**src/rtl/j1_io_pkg.sv**
```systemverilog
// Shared J1 I/O bus definitions: UART register addresses, STAT bit positions
// and the RX state type.
package j1_io_pkg;

  localparam logic [15:0] IO_UART_DATA = 16'h4030;
  localparam logic [15:0] IO_UART_STAT = 16'h4032;

  localparam int unsigned STAT_TX_BUSY    = 0;
  localparam int unsigned STAT_RX_VALID   = 1;
  localparam int unsigned STAT_RX_OVERRUN = 2;
  localparam int unsigned STAT_FRAME_ERR  = 3;

  typedef enum logic [1:0] {
    RX_IDLE,
    RX_START,
    RX_DATA,
    RX_STOP
  } rx_state_t;

endpackage

```
**src/rtl/uart_rx.sv**
```systemverilog
// UART receiver: 2-flop synchroniser, start/data/stop FSM, framing check.
// Emits one-cycle rx_stb (good byte) or rx_ferr (bad stop bit).
module uart_rx
  import j1_io_pkg::*;
#(
  parameter int unsigned DIV = 208
) (
  input  logic       clk,
  input  logic       reset,
  input  logic       rxd,
  output logic [7:0] rx_data,
  output logic       rx_stb,
  output logic       rx_ferr
);

  localparam int unsigned CW = $clog2(DIV);
  localparam logic [CW-1:0] BIT_LAST  = CW'(DIV - 1);
  localparam logic [CW-1:0] HALF_LAST = CW'(DIV / 2 - 1);

  rx_state_t     state, state_n;
  logic [CW-1:0] cnt, cnt_n;
  logic [2:0]    bit_idx, bit_idx_n;
  logic [7:0]    sh, sh_n;
  logic          sync1, sync2, prev;
  logic          fall;

  always_ff @(posedge clk) begin
    if (reset) begin
      sync1   <= 1'b1;
      sync2   <= 1'b1;
      prev    <= 1'b1;
      state   <= RX_IDLE;
      cnt     <= '0;
      bit_idx <= '0;
      sh      <= '0;
    end else begin
      sync1   <= rxd;
      sync2   <= sync1;
      prev    <= sync2;
      state   <= state_n;
      cnt     <= cnt_n;
      bit_idx <= bit_idx_n;
      sh      <= sh_n;
    end
  end

  assign fall = prev & ~sync2;

  always_comb begin
    state_n   = state;
    cnt_n     = cnt + 1'b1;
    bit_idx_n = bit_idx;
    sh_n      = sh;
    rx_stb    = 1'b0;
    rx_ferr   = 1'b0;
    case (state)
      RX_IDLE: begin
        cnt_n = '0;
        if (fall) state_n = RX_START;
      end
      RX_START: begin
        // A line that is high again at mid-bit was a glitch, not a start bit.
        if (cnt == HALF_LAST) begin
          cnt_n     = '0;
          bit_idx_n = '0;
          state_n   = sync2 ? RX_IDLE : RX_DATA;
        end
      end
      RX_DATA: begin
        if (cnt == BIT_LAST) begin
          cnt_n = '0;
          sh_n  = {sync2, sh[7:1]};
          if (bit_idx == 3'd7) state_n = RX_STOP;
          else bit_idx_n = bit_idx + 1'b1;
        end
      end
      RX_STOP: begin
        if (cnt == BIT_LAST) begin
          cnt_n   = '0;
          state_n = RX_IDLE;
          rx_stb  = sync2;
          rx_ferr = ~sync2;
        end
      end
      default: state_n = RX_IDLE;
    endcase
  end

  assign rx_data = sh;

endmodule

```
**src/rtl/uart_io.sv**
```systemverilog
// Memory-mapped UART on the J1 I/O bus: DATA/STAT registers, TX shifter, RX holding.
// Define UART_IO_RX_FIFO_EN for a 4-entry RX FIFO instead of a single holding register.
module uart_io
  import j1_io_pkg::*;
#(
  parameter int unsigned CLK_FREQ = 24_000_000,
  parameter int unsigned BAUD     = 115200,
  parameter int unsigned DIV      = CLK_FREQ / BAUD
) (
  input  logic        clk,
  input  logic        reset,
  input  logic        io_rd,
  input  logic        io_wr,
  input  logic [15:0] io_addr,
  input  logic [15:0] io_dout,
  output logic [15:0] io_din,
  output logic        uart_txd,
  input  logic        uart_rxd
);

  localparam int unsigned CW = $clog2(DIV);
  localparam logic [CW-1:0] BIT_LAST = CW'(DIV - 1);

  logic data_sel, stat_sel, rd_data, rd_stat;
  logic unused_hi;

  assign data_sel  = (io_addr == IO_UART_DATA);
  assign stat_sel  = (io_addr == IO_UART_STAT);
  assign rd_data   = io_rd & data_sel;
  assign rd_stat   = io_rd & stat_sel;
  assign unused_hi = ^io_dout[15:8];

  // TX: frame is {stop, data, start}, shifted out LSB first.
  logic [9:0]    tx_sh;
  logic [CW-1:0] tx_cnt;
  logic [3:0]    tx_bit;
  logic          tx_busy, tx_last, tx_load;

  // Accepting on the final stop-bit cycle gives gapless back-to-back frames.
  assign tx_last = tx_busy && (tx_cnt == BIT_LAST) && (tx_bit == 4'd9);
  assign tx_load = io_wr && data_sel && (!tx_busy || tx_last);

  always_ff @(posedge clk) begin
    if (reset) begin
      tx_busy <= 1'b0;
      tx_sh   <= '1;
      tx_cnt  <= '0;
      tx_bit  <= '0;
    end else if (tx_load) begin
      tx_busy <= 1'b1;
      tx_sh   <= {1'b1, io_dout[7:0], 1'b0};
      tx_cnt  <= '0;
      tx_bit  <= '0;
    end else if (tx_busy) begin
      if (tx_cnt == BIT_LAST) begin
        tx_cnt <= '0;
        tx_sh  <= {1'b1, tx_sh[9:1]};
        if (tx_bit == 4'd9) tx_busy <= 1'b0;
        else tx_bit <= tx_bit + 1'b1;
      end else begin
        tx_cnt <= tx_cnt + 1'b1;
      end
    end
  end

  assign uart_txd = tx_busy ? tx_sh[0] : 1'b1;

  logic [7:0] rx_byte;
  logic       rx_stb, rx_ferr;

  uart_rx #(.DIV(DIV)) u_rx (
    .clk     (clk),
    .reset   (reset),
    .rxd     (uart_rxd),
    .rx_data (rx_byte),
    .rx_stb  (rx_stb),
    .rx_ferr (rx_ferr)
  );

  logic       rx_valid, pop, ovr_ev;
  logic [7:0] rx_head;

  assign pop = rd_data & rx_valid;

`ifdef UART_IO_RX_FIFO_EN
  logic [7:0] fifo [4];
  logic [1:0] wp, rp;
  logic [2:0] fcnt;
  logic       full, push_ok;

  assign full    = (fcnt == 3'd4);
  assign push_ok = rx_stb && (!full || pop);
  assign ovr_ev  = rx_stb && full && !pop;

  always_ff @(posedge clk) begin
    if (reset) begin
      wp   <= '0;
      rp   <= '0;
      fcnt <= '0;
    end else begin
      if (push_ok) wp <= wp + 1'b1;
      if (pop) rp <= rp + 1'b1;
      case ({push_ok, pop})
        2'b10:   fcnt <= fcnt + 1'b1;
        2'b01:   fcnt <= fcnt - 1'b1;
        default: fcnt <= fcnt;
      endcase
    end
  end

  always_ff @(posedge clk) begin
    if (push_ok) fifo[wp] <= rx_byte;
  end

  assign rx_valid = (fcnt != 3'd0);
  assign rx_head  = fifo[rp];
`else
  logic [7:0] hold;
  logic       hold_v;

  assign ovr_ev = rx_stb && hold_v && !pop;

  always_ff @(posedge clk) begin
    if (reset) begin
      hold   <= '0;
      hold_v <= 1'b0;
    end else if (rx_stb && (!hold_v || pop)) begin
      hold   <= rx_byte;
      hold_v <= 1'b1;
    end else if (pop) begin
      hold_v <= 1'b0;
    end
  end

  assign rx_valid = hold_v;
  assign rx_head  = hold;
`endif

  // A new event in the same cycle as a STAT read stays pending.
  logic rx_overrun, frame_err;

  always_ff @(posedge clk) begin
    if (reset) begin
      rx_overrun <= 1'b0;
      frame_err  <= 1'b0;
    end else begin
      rx_overrun <= ovr_ev  | (rx_overrun & ~rd_stat);
      frame_err  <= rx_ferr | (frame_err  & ~rd_stat);
    end
  end

  always_comb begin
    io_din = '0;
    if (rd_data && rx_valid) begin
      io_din[7:0] = rx_head;
    end else if (rd_stat) begin
      io_din[STAT_TX_BUSY]    = tx_busy;
      io_din[STAT_RX_VALID]   = rx_valid;
      io_din[STAT_RX_OVERRUN] = rx_overrun;
      io_din[STAT_FRAME_ERR]  = frame_err;
    end
  end

endmodule

```
**config.mk**
```make
export PLATFORM = asap7
export DESIGN_NAME = uart_io
export DESIGN_NICKNAME = d
export VERILOG_FILES = /design/src/rtl/j1_io_pkg.sv /design/src/rtl/uart_rx.sv /design/src/rtl/uart_io.sv
export SDC_FILE = /design/constraint.sdc
export NUM_CORES = 1
export LEC_CHECK = 0
export BUFFER_PORTS_ARGS = -buffer_cell BUFx2_ASAP7_75t_R
export CORE_UTILIZATION = 55
export CORNER = TC
export CTS_BUF_LIST = BUFx4_ASAP7_75t_R BUFx8_ASAP7_75t_R
export DETAILED_ROUTE_END_ITERATION = 7
export PLACE_DENSITY_LB_ADDON = 0.15
export SETUP_SLACK_MARGIN = 30.0
export SLEW_MARGIN = 25
export SYNTH_ARGS = -nofsm -noshare
export SYNTH_HDL_FRONTEND = slang
export SYNTH_SLANG_ARGS = --single-unit
```
**constraint.sdc**
```tcl
# times in ps, capacitances in fF
create_clock -name clk -period 510 [get_ports clk]
set_clock_uncertainty 10 [all_clocks]
set_input_delay 51 -clock clk [delete_from_list [all_inputs] [get_ports clk]]
set_output_delay 51 -clock clk [all_outputs]
set_load 0.5 [all_outputs]
```
==> impl_metrics.tcl <==
set metrics [dict create \
    endpoint_kind "flop" \
    dr.pass1.iters 2 \
    cp-start-kind "flop" \
    synthMostInstantiatedCell "DFFHQNx1" \
    syn_inst 315 \
    grt_max_degree 26 \
    leakage_uw 0.0409 \
    die_area_sq_um 115 \
    avgRoutedWirePerCell_um 1.62 \
    fin_hold_ws_ps 15.4 \
    power.internal_uw 176 \
    rsz0062_at_grt "no" \
    p_clk_frac 0.380 \
    crit_type "reg2reg" \
    synthArstFlopShare 0 \
    totalWireLength_um 676 \
    start_util 0.558 \
    maxSlewViolCount 0 \
    crit_path_max_incr_delay_ps 79 \
    std_cell_rows 32 \
    cp_max_fo 9 \
    power_frac_comb 0.047 \
    fin_area_sq_um 46.6 \
    final_net_count 386 \
    seq_area_frac_synth 0.396 \
    cts_buffers 9 \
    insertion_delay_ps 61 \
    pre_cts_ws_ps 156 \
    period_needed_ps 361 \
    p_sw_uw 55.9 \
    die_w_um 10.7 \
    syn_to_final_growth_pct 11.0 \
    vias_per_cell 6.75 \
    cts_tree "built" \
    clockBufferDepth 2 \
    setup_ws_ps 149 \
    synth_flop_cell "DFFHQNx1" \
    yosysTopAreaCell "DFFHQNx1" \
    drc 0 \
    peakVddDrop_uv 1140 \
    ios 54 \
    grt_pass1_vias 2661 \
    fmax_ghz 2.77 \
    initialDrtViolationCount 48 \
    clkSlewWorstSetupHoldPaths_ps 21 \
    relSlewSlack 0.632 \
    path_cells "OR4x1 > OR5x1 > OR3x1 > AO21x1 > AOI221x1" \
    switching_share 0.241 \
    portBuffers 37 \
    globalRoute.totalOverflow 0 \
    fin_setup_tns_ps 0 \
    crit_slowest_cell "OR5x1" \
    htreeDepth 3 \
    drive_gt1_frac 0.339 \
    synth_common_cells "57 x DFFHQNx1, 25 x INVx1, 24 x NAND2x1, 23 x AND2x2, 20 x BUFx2" \
    grtUsageTotal 0.0761 \
    fin_total_pwr_uw 232 \
    r2r_setup_slack_ps 149 \
    nFillCells 395 \
    dpl_cell_area_sq_um 45.1 \
    outcome "finished clean" \
    setup_viol 0 \
    cap_viol_max_count 0 \
    cts-root-buf "BUFx4" \
    hold_viol 0 \
    syn_area_per_cell_sq_um 0.133 \
    synth_cell_types 30 \
    dp_hpwl_um 495 \
    worstPathRequired_ps 544 \
    worst_ep_arrival_time_ps 395 \
    p_seq_frac 0.572 \
    grt_pass1_wl_mm 1.12 \
    cp_top_family "simple AND/OR/NAND/NOR gates" \
    num_vias 2821 \
    die_h_um 10.7 \
    drtAntennaViolNets 0 \
    min-delay-path-class "in2reg" \
    clock-sinks 57 \
    yosysWarnings 1 \
    n_antenna_cell 0 \
    synth_top_cell_area_share 0.396 \
    ys_seq_elements 57 \
    cts_setup_buffers 0 \
    path_buf_inv 0 \
    p_per_area_nw_per_um2 4980 \
    fin_crit_sh 0.708 \
    place.gp.congestion 0.519 \
    tightest_slew_ps 118 \
    core_area_sq_um 75.1 \
    syn_area_sq_um 41.9 \
    synth.area.top_cells "DFFHQNx1 40%, NAND2x1 5.0%, AND2x2 4.8%" \
]
==> registers in the layout, summed over array words and instances, names as in the netlist <==
register,cells
tx_cnt,8
u_rx.cnt,8
u_rx.sync1,1
u_rx.state,2
u_rx.sync2,1
tx_sh,9
frame_err,1
u_rx.prev,1
tx_busy,1
u_rx.rx_data,8
rx_overrun,1
hold_v,1
tx_bit,4
hold,8
u_rx.bit_idx,3
==> power by group through the flow <==
stage,sequential (uW),combinational (uW),clock [uW]
3_3_place_gp,138,10.7,0
2_1_floorplan,138,7.24,0
6_report,133,11.0,88.1
3_5_place_dp,138,10.8,0
4_1_cts,133,10.8,89.4
5_1_grt,133,11.6,94.2
==> cells by family (layout without fill, tap and decap cells) <==
logic type	after synthesis	in the layout	share of synthesized area
buffers and inverters	47	79	0.0678
other	1	8	0.00104
and+or+nand+nor	133	133	0.295
AOI/OAI and AO/OA	71	71	0.217
DFF	57	57	0.396
xor gates and xnor gates	6	6	0.0229
==> what timing repair did <==
item,CTS,global route
hold buffers,0,1
gates resized for setup,0,0
hold endpoints to repair,0,1
==> per-layer routing <==
metal,up-vias,global-route usage,wire length (um)
M1,1180,-,-
M4,28,0.0258,60
M2,1496,0.175,283
M5,0,0.0317,23
M3,117,0.142,308
M6,0,0,0
M7,-,0,0
==> worst min-delay path: cells and delay by family <==
family,cells,cell delay [ps]
buffers and inverters,1,15
AND/OR/NAND/NOR,1,13
AO/OA/AOI/OAI,1,22
==> final timing paths <==
kind / startpoint / endpoint / cells past startpoint
worst max-delay path: u_rx.cnt[0] / hold[4] / 5
worst min-delay path: io_dout[2] / tx_sh[3] / 3
worst max register to register: u_rx.cnt[0] / hold[4] / 5
worst min register to register: u_rx.sync1 / u_rx.sync2 / 1
==> stage by stage <==
step	util	cells
2_1_floorplan	-	322
3_3_place_gp	0.600	401
3_5_place_dp	0.600	401
4_1_cts	0.619	417
5_1_grt	0.620	418
6_report	0.620	418
==> area by class of cell <==
class | instances | area [sq um] | share of cell area
Timing Repair Buffer | 38 | 2.77 | 0.0595
Tie cell | 8 | 0.350 | 0.00752
Clock inverter | 6 | 0.408 | 0.00877
Clock buffer | 10 | 1.02 | 0.0219
Multi-Input combinational cell | 210 | 22.4 | 0.482
Sequential cell | 57 | 16.6 | 0.357
Tap cell | 64 | 1.87 | 0.0401
Inverter | 25 | 1.09 | 0.0235
==> cell usage in the layout, fill, tap and decap left out, types with 14 or more instances in the layout <==
| cell type | count |
|---|---|
| AOI21x1 | 14 |
| BUFx2 | 38 |
| DFFHQNx1 | 57 |
| AND3x1 | 18 |
| NAND2x1 | 24 |
| AND2x2 | 23 |
| INVx1 | 25 |
| OA211x2 | 15 |
| OR3x1 | 16 |
| OR4x1 | 14 |
No activity file was read; power rests on OpenSTA's default activity.
